`config.mk`:
```
export PLATFORM = ihp-sg13g2
export DESIGN_NAME = button_press_counter
export DESIGN_NICKNAME = d
export VERILOG_FILES = /design/src/rtl/button_press_counter.sv
export SDC_FILE = /design/constraint.sdc
export NUM_CORES = 1
export LEC_CHECK = 0
export ABC_AREA = 1
export BUFFER_PORTS_ARGS = -buffer_cell sg13g2_buf_2
export CORE_AREA = 20 20 83 86
export CTS_CLUSTER_SIZE = 8
export DETAILED_ROUTE_END_ITERATION = 8
export DIE_AREA = 0 0 103 106
export SLEW_MARGIN = 15
export SYNTH_ARGS = -nofsm -noshare
export SYNTH_HDL_FRONTEND = slang
export SYNTH_SLANG_ARGS = --single-unit
export TNS_END_PERCENT = 50
```
`constraint.sdc`:
```
create_clock -name CLK -period 0.8 [get_ports CLK]
set_input_delay 0.08 -clock CLK [delete_from_list [all_inputs] [get_ports CLK]]
set_output_delay 0.08 -clock CLK [all_outputs]
set_load 0.1 [all_outputs]
```
`src/rtl/button_press_counter.sv`:
```
// Push-button press counter: synchronise BTN_C, debounce it, detect the rising
// edge and count accepted presses on a 6-bit wrap-around counter shown on LED.
module button_press_counter #(
  parameter int DEBOUNCE_CYCLES = 1,
  parameter bit LED_ACTIVE_LOW  = 1'b0
) (
  input  logic       CLK,
  input  logic       BTN_RST,
  input  logic       BTN_C,
  output logic [5:0] LED
);

  localparam int               CNT_W   = $clog2(DEBOUNCE_CYCLES) + 1;
  localparam logic [CNT_W-1:0] DB_LAST = CNT_W'(DEBOUNCE_CYCLES - 1);
  localparam logic [5:0]       LED_RST = LED_ACTIVE_LOW ? 6'h3F : 6'h00;

  logic             r_sync1;
  logic             r_sync2;
  logic             r_db;
  logic             r_db_d;
  logic [CNT_W-1:0] r_db_cnt;
  logic [5:0]       r_count;
  logic [5:0]       r_led;
  logic             w_press;
  logic [5:0]       w_count_nxt;

  function automatic logic [5:0] led_drive(input logic [5:0] cnt);
    return LED_ACTIVE_LOW ? ~cnt : cnt;
  endfunction

  // Two-flop synchroniser for the asynchronous button.
  always_ff @(posedge CLK or posedge BTN_RST) begin
    if (BTN_RST) begin
      r_sync1 <= 1'b0;
      r_sync2 <= 1'b0;
    end else begin
      r_sync1 <= BTN_C;
      r_sync2 <= r_sync1;
    end
  end

  // Debounced level flips only after DEBOUNCE_CYCLES consecutive differing samples.
  always_ff @(posedge CLK or posedge BTN_RST) begin
    if (BTN_RST) begin
      r_db     <= 1'b0;
      r_db_cnt <= '0;
    end else if (r_sync2 == r_db) begin
      r_db_cnt <= '0;
    end else if (r_db_cnt == DB_LAST) begin
      r_db     <= r_sync2;
      r_db_cnt <= '0;
    end else begin
      r_db_cnt <= r_db_cnt + 1'b1;
    end
  end

  assign w_press     = r_db & ~r_db_d;
  assign w_count_nxt = r_count + 6'd1;

  // Edge detect and press counter; LED is a register so the pins never glitch.
  always_ff @(posedge CLK or posedge BTN_RST) begin
    if (BTN_RST) begin
      r_db_d  <= 1'b0;
      r_count <= 6'd0;
      r_led   <= LED_RST;
    end else begin
      r_db_d <= r_db;
      if (w_press) begin
        r_count <= w_count_nxt;
        r_led   <= led_drive(w_count_nxt);
      end
    end
  end

  assign LED = r_led;

endmodule

```
### Word level (Yosys, flattened, before mapping)

Cells that the tools add are included.

* flip-flop bits (word level): 11
* latch bits: 0
* memory bits (writable): 0
* memory bits (read-only): 0
* input port bits: 3
* output and inout bits: 6
* word-level logic and storage cells: 16
* memories: 0

* add/subtract/negate cells: 2
* multipliers: 0
* divide/modulo/power cells: 0
* magnitude comparators: 0
* equal/unequal tests: 1
* shifts and indexed selects: 0
* multiplexer cells: 2
* bitwise gates (word level): 4
* reduce and logical (&&, ||, !) cells: 1

Operators with widths (count)
* adder 6 x 1 -> 6 bit, second input constant: 1
* inverter 1 bit: 3
* two-way mux 1 bit: 2
* AND reduction 2 bit: 1
* adder 1 bit, second input constant: 1
* bitwise AND 1 bit: 1
* equality test 1 bit: 1

### Longest topological paths before layout

Gate-level depths: netlist of run 1.

* depth after elaboration: 3
* mapped depth: 5

### Least setup slack after synthesis of run 1

No wires, ideal clock.

* path type: reg2reg
* from: register r_count[0]
* to: register r_count[5]
* library setup time: 137 ps
* arrival: 883 ps
* required time: 663 ps
* setup slack: -220 ps
* cell stages (with the launch flop): 5
* clock period less this slack: 1020 ps
* cell sequence: dfrbpq_1 > nand2_1 > nor2b_2 > nand3_1 > xnor2_1

* cells in the longest elaborated chain, start to end: 1

Ends and longest elaborated chain
* start, declared: RTL line 22 `logic [5:0] r_count;`
* start signal, assigned: RTL line 69 `r_count <= w_count_nxt;`
* adder 6 x 1 -> 6 bit: RTL line 58 `assign w_count_nxt = r_count + 6'd1;`

No other way between the ends.
A chain may end at the register's enable or synchronous reset.

### Final worst setup path of run 1

* from: register r_db
* to: register r_count[5]

* cells in the longest elaborated chain, start to end: 1

Ends and longest elaborated chain
* start, declared: RTL line 19 `logic r_db;`
* start signal, assigned: RTL line 50 `r_db <= r_sync2;`
* bitwise AND 1 bit: RTL line 57 `assign w_press = r_db & ~r_db_d;`

No other way between the ends.

==> out/qor.yml, run 1 <==
post-synth-top-area-cell: "dfrbpq_1"
cp_slowest_stage_delay_ps: 200
fin_skew_ps: 4.536
crit_type: "flip-flop to flip-flop"
clock_latency_ps: 160
seq_area_frac_synth: 0.6905
synthTopCellsByArea: "dfrbpq_1 (69%), nand2_1 (5.1%), xnor2_1 (4.1%)"
peakVddDrop_uv: 5381
setup_viol: 0
metal2_length_microns: 455
htree_levels: 1
fin_total_pwr_mw: 1.952
via_per_inst: 4.875
cts_tree: "done"
antenna_found_initial: 0
timing.rr.start: "r_db"
dp_hpwl_microns: 803.4
postSynthCellCount: 35
well_tap_count: 0
grt-ovfl-total: 0
grt_max_degree: 9
fin_setup_tns_ps: 0
min_period_ps: 688.8
cts-buffers-inserted: 3
io_buffers: 8
worst_pin_slew_ps: 215.9
end_kind: "flip-flop"
drt_pass1_iterations: 2
fill_cells: 271
n_antenna_cell: 0
initial_core_util: 0.1880
die_h_microns: 106
core-area_sq_um: 3774
synth-main-ff-cell: "dfrbpq_1"
area_delta_synth_final_pct: 19.44
grt_util_all_layers: 0.01493
max-cap-violations: 0
grt_pass1_wl_mm: 1.569
powerDensity_nw_per_um2: 2304
die_area_sq_um: 10920
syn_area_per_cell_sq_um: 20.27
crit_chain: "nor2b_2 > nand3_1 > xnor2_1"
layout-drive-gt1-share: 0.4167
p_leak_nw: 184.5
syn_nets: 38
path_max_fanout: 5
yosys.cell_count.top_type: "dfrbpq_1"
max_freq_mhz: 1452
required_ps: 840
ys_ff_latch: 10
drt_iter0_markers: 5
max_slew_margin: 0.9139
cts.sinks: 10
drc: 0
crit_slowest_cell: "dfrbpq_1"
synth_top_area_frac: 0.6905
path_clk_slew_ps: 60
cts_root_buffer: "buf_2"
final_hold_viol_count: 0
metal3_length_microns: 567
reg2regPathDepth: 3
regToRegEndpoint: "r_count[5]"
cp-endpoint: "r_count[5]"
wirelength_mm: 1.022
dr_wl_metal4_microns: 0
ios: 9
drv_fanout: 0
r2r_slack_ps: 110
grt_pass1_vias: 263
row_count: 16
avgRoutedWirePerCell_microns: 21.29
post-route-period-util: 0.8610
vias: 234
place_congestion: 0.4820
ys_types: 12
syn-cell-area_sq_um: 709.4
ant_nets: 0
hold_path.class: "primary input to async pin"
layout.nets: 52
slew_viol_final: 0
worstPathArrival_ps: 730
synth_commonest_cells: "dfrbpq_1 (10), nand2_1 (5), inv_1 (4)"
ys_warn_count: 1
cp-startpoint: "r_db"
rsz0062_at_grt: "no"
chipWidth_microns: 103
cts-resized-gates: 0
outcome: "finished, final reports clean"
cts_buffer_depth: 2
start_kind: "flip-flop"
[cells in the final DEF, fill, tap and decap left out]
master          n
nor2_1          3
nand2_2         1
dfrbpq_2        5
xor2_1          1
buf_2          12
nand2_1         4
nor2b_1         1
dfrbpq_1        5
xnor2_1         2
inv_1           4
dlygate4sd3_1   1
nand3_1         3
nand2b_1        1
buf_1           1
a21oi_1         2
nor2b_2         2
[registers in the layout, summed over array words and instances (netlist names)]
register,count
r_count,6
r_db,1
r_db_d,1
r_sync1,1
r_sync2,1
[layout make-up]
| class | instances | area, sq um | area share |
|---|---|---|---|
| sequential | 10 | 499.0 | 0.5889 |
| clock buffer | 4 | 34.47 | 0.04069 |
| multi-input combinational | 20 | 194.1 | 0.2291 |
| inverter | 4 | 21.77 | 0.02570 |
| timing repair buffer | 10 | 97.98 | 0.1156 |
[power breakdown]
group	total, mW	switching [mW]	internal, mW
registers	0.994	0.0959	0.899
clock network	0.187	0.0981	0.0884
logic	0.771	0.602	0.169
[stage by stage]
step	instance area [sq um]	cells	hold WS, ps	setup slack, ps	utilization
2_1_floorplan	722.1	35	112.2	-4.904	-
3_3_place_gp	796.5	43	172.3	140.9	0.2111
3_5_place_dp	796.5	43	171.0	125.7	0.2111
4_1_cts	847.3	48	140.7	104.2	0.2245
5_1_grt	847.3	48	132.8	30.44	0.2245
6_report	847.3	48	147.1	111.2	0.2245
[worst max-delay path, delay by kind of cell, from the launching register on]
family | cells | cell delay (ps)
XOR/XNOR | 1 | 100
flip-flops | 1 | 200
AND/OR/NAND/NOR | 2 | 270
[logic make-up after synthesis]
kind of cell,Yosys count,synth area share
and+or+nand+nor,15,0.1816
DFF,10,0.6905
buffers and inverters,5,0.04092
xor gates and xnor gates,3,0.06138
AOI/OAI and AO/OA,2,0.02558
[how the worst min path moves through the flow]
stage / depth (start not counted) / end / slack (ps) / start
after floorplan: 0 / r_sync1 / 110 / BTN_C
after global placement: 1 / r_sync1 / 170 / BTN_C
after detailed placement: 1 / r_sync1 / 170 / BTN_C
after CTS: 2 / r_sync2 / 140 / BTN_RST
after global routing: 2 / r_sync2 / 130 / BTN_RST
final: 2 / r_sync2 / 150 / BTN_RST
[repair_timing]
item	4_1_cts	5_1_grt
endpoints found under the hold margin	1	0
hold buffers	1	0
setup buffers	0	0
endpoints found under the setup margin	0	0
[per-layer routing]
layer	vias to the layer above	part of all wire	GRT usage
Metal1	142	-	-
Metal2	92	0.45	0.02437
Metal4	0	0	0
Metal5	-	0	0
Metal3	0	0.55	0.03357
Power figures use the tool's default switching activity.
==> run 2: changes to the inputs <==
--- a/config.mk
+++ b/config.mk
@@ -5,7 +5,6 @@
 export SDC_FILE = /design/constraint.sdc
 export NUM_CORES = 1
 export LEC_CHECK = 0
-export ABC_AREA = 1
 export BUFFER_PORTS_ARGS = -buffer_cell sg13g2_buf_2
 export CORE_AREA = 20 20 83 86
 export CTS_CLUSTER_SIZE = 8
==> run 2 against run 1 <==
Flip-flop and latch count is the same. Clock-buffer cell count unchanged. Combinational power decreased by 13%. Critical path depth increased by 1. Wire length decreased by 10%. Design area down 4.7%. Utilization decreased by 1.1 points. Hold slack improved by 55 ps. Non-clock buffer count up 1. Die area unchanged. Total power is 7.2% lower.
==> out/qor.yml, run 2 <==
synth_top_area_frac: 0.7377  # was 0.6905
post-route-period-util: 0.8870  # was 0.8610
cp_top_family: "simple AND/OR/NAND/NOR gates"  # unchanged
slew_viol_final: 0  # unchanged
ant_nets: 0  # unchanged
synth-main-ff-cell: "dfrbpq_1"  # unchanged
chipWidth_microns: 103  # unchanged
cts_buffer_depth: 2  # unchanged
ys_types: 10  # was 12
row_count: 16  # unchanged
ys_ff_latch: 10  # unchanged
crit_chain: "nor2b_2 > buf_2 > nand2_1 > xnor2_1"  # was nor2b_2 > nand3_1 > xnor2_1
required_ps: 850  # was 840 ps
ios: 9  # unchanged
placed_area_sq_um: 747.5  # was 796.5 sq um
grt_pass1_wl_mm: 1.533  # was 1.569 mm
path_max_fanout: 5  # unchanged
grt_util_all_layers: 0.01483  # was 0.01493
grt_pass1_vias: 229  # was 263
max_freq_mhz: 1409  # was 1452 MHz
grt_max_degree: 7  # was 9
fin_cells: 40  # was 48
end_kind: "flip-flop"  # unchanged
well_tap_count: 0  # unchanged
area_delta_synth_final_pct: 21.58  # was 19.44%
cts.sinks: 10  # unchanged
antenna_found_initial: 0  # unchanged
min_period_ps: 709.6  # was 688.8 ps
wirelength_microns: 915  # was 1.022 mm
core-area_sq_um: 3774  # unchanged
crit_type: "flip-flop to flip-flop"  # unchanged
start_kind: "flip-flop"  # unchanged
via_per_inst: 5.075  # was 4.875
largest_register: "r_count"  # unchanged
layout-drive-gt1-share: 0.4750  # was 0.4167
cts_tree: "done"  # unchanged
drv_fanout: 0  # unchanged
peakVddDrop_uv: 5923  # was 5381 uV
design_area_sq_um: 807.4  # was 847.3 sq um
synth_commonest_cells: "dfrbpq_1 (10), xnor2_1 (5), and2_1 (2), nand2_1 (2), nand3_1 (2)"  # was dfrbpq_1 (10), nand2_1 (5), inv_1 (4)
final_hold_viol_count: 0  # unchanged
cp_slowest_stage_delay_ps: 190  # was 200 ps
drc: 0  # unchanged
max_slew_margin: 0.9131  # was 0.9139
max-cap-violations: 0  # unchanged
die_area_sq_um: 10920  # unchanged
ys_warn_count: 1  # unchanged
grt-ovfl-total: 0  # unchanged
die_h_microns: 106  # unchanged
fin_skew_ps: 6.436  # was 4.536 ps
cts-buffers-inserted: 3  # unchanged
seq_area_frac_synth: 0.7377  # was 0.6905
dp_cells: 34  # was 43
vias: 203  # was 234
drt_pass1_iterations: 2  # unchanged
syn_area_per_cell_sq_um: 25.54  # was 20.27 sq um
n_antenna_cell: 0  # unchanged
fin_total_pwr_mw: 1.812  # was 1.952 mW
outcome: "finished, final reports clean"  # unchanged
hold_path.class: "flip-flop to flip-flop"  # was primary input to async pin
final_util: 0.2139  # was 0.2245
layout_common_cells: "buf_2 (13), xnor2_1 (5), dfrbpq_2 (5), dfrbpq_1 (5)"  # was buf_2 (12), dfrbpq_2 (5), dfrbpq_1 (5)
worstPathArrival_ps: 760  # was 730 ps
fin_ws_ps: 90.40  # was 111.2 ps
syn_nets: 29  # was 38
setup_viol: 0  # unchanged
crit_slowest_cell: "dfrbpq_1"  # unchanged
rsz0062_at_grt: "no"  # unchanged
hold_ws_ps: 202.5  # was 147.1 ps
io_buffers: 8  # unchanged
powerDensity_nw_per_um2: 2244  # was 2304 nW/um^2
place_congestion: 0.4882  # was 0.4820
final_common_cell: "buf_2"  # unchanged
clock_latency_ps: 160  # about the same
yosys.cell_count.top_type: "dfrbpq_1"  # unchanged
cts_root_buffer: "buf_2"  # unchanged
worst_pin_slew_ps: 217.9  # was 215.9 ps
postSynthCellCount: 26  # was 35
largest_reg_flops: 6  # unchanged
pre_cts_ws_ps: 85.05  # was 125.7 ps
crit_buf_inv: 1  # was 0
post-synth-top-area-cell: "dfrbpq_1"  # unchanged
layout.nets: 44  # was 52
avgRoutedWirePerCell_microns: 22.88  # was 21.29 microns
drt_iter0_markers: 9  # was 5
path_clk_slew_ps: 60  # about the same
synthTopCellsByArea: "dfrbpq_1 (74%), xnor2_1 (11%), and2_1 (2.7%)"  # was dfrbpq_1 (69%), nand2_1 (5.1%), xnor2_1 (4.1%)
htree_levels: 1  # unchanged
p_leak_nw: 186.8  # was 184.5 nW
initial_core_util: 0.1760  # was 0.1880
syn-cell-area_sq_um: 664.1  # was 709.4 sq um
fin_setup_tns_ps: 0  # unchanged
[run 2: cell count changes in the layout (fill, tap and decap cells not counted), moves of 2 or more]
| cell | previous run | this run |
|---|---|---|
| nor2_1 | 3 | 0 |
| and2_1 | 0 | 2 |
| inv_1 | 4 | 1 |
| xnor2_1 | 2 | 5 |
| nand2_1 | 4 | 2 |
| a21oi_1 | 2 | 0 |
[run 2: logic make-up after synthesis]
group / synth area share
flops: 0.7377
simple gates: 0.1120
xor+xnor: 0.1311
buf+inv: 0.01913
[run 2: path summary, 6_finish.rpt]
kind / start / to / slack, ps / cells past startpoint
min in group asynchronous: BTN_RST / r_count[3] / 230 / 2
setup / recovery: r_db / r_count[1] / 90 / 4
hold / removal: r_sync2 / r_db / 200 / 0
setup reg to reg: r_db / r_count[1] / 90 / 4
max in group asynchronous: BTN_RST / r_sync1 / 420 / 3
hold reg to reg: r_sync2 / r_db / 200 / 0
[run 2: cell type report]
class                      instances  area, sq um
multi-input combinational         14        161.5
sequential                        10        499.0
fill                             272         2967
inverter                           1        5.443
clock buffer                       4        34.47
timing repair buffer              11        107.1
[run 2: repair_timing]
| action | CTS | global route |
|---|---|---|
| setup buffers | 0 | 1 |
| resized for setup | 0 | 0 |
| setup endpoints to repair | 0 | 1 |
| hold endpoints to repair | 1 | 0 |
| hold buffers | 1 | 0 |
[run 2: power by group]
| part | switching [mW] | internal, mW |
|---|---|---|
| clock network | 0.0968 | 0.0883 |
| logic | 0.528 | 0.145 |
| registers | 0.0744 | 0.879 |
| total | 0.699 | 1.11 |
[run 2: routing by layer]
metal   up-vias  routed length [microns]  share of wire  GRT usage
Metal1      117                        -              -          -
Metal2       82                      459           0.50    0.03172
Metal3        4                      450           0.49    0.02798
Metal4        0                        5         0.0055          0
Metal5        -                        0              0          0
[run 2: worst register-to-register path: stages (launching register included)]
cell and delay [ps]:
dfrbpq_1 190, nor2b_2 150, buf_2 110, nand2_1 60, xnor2_1 90
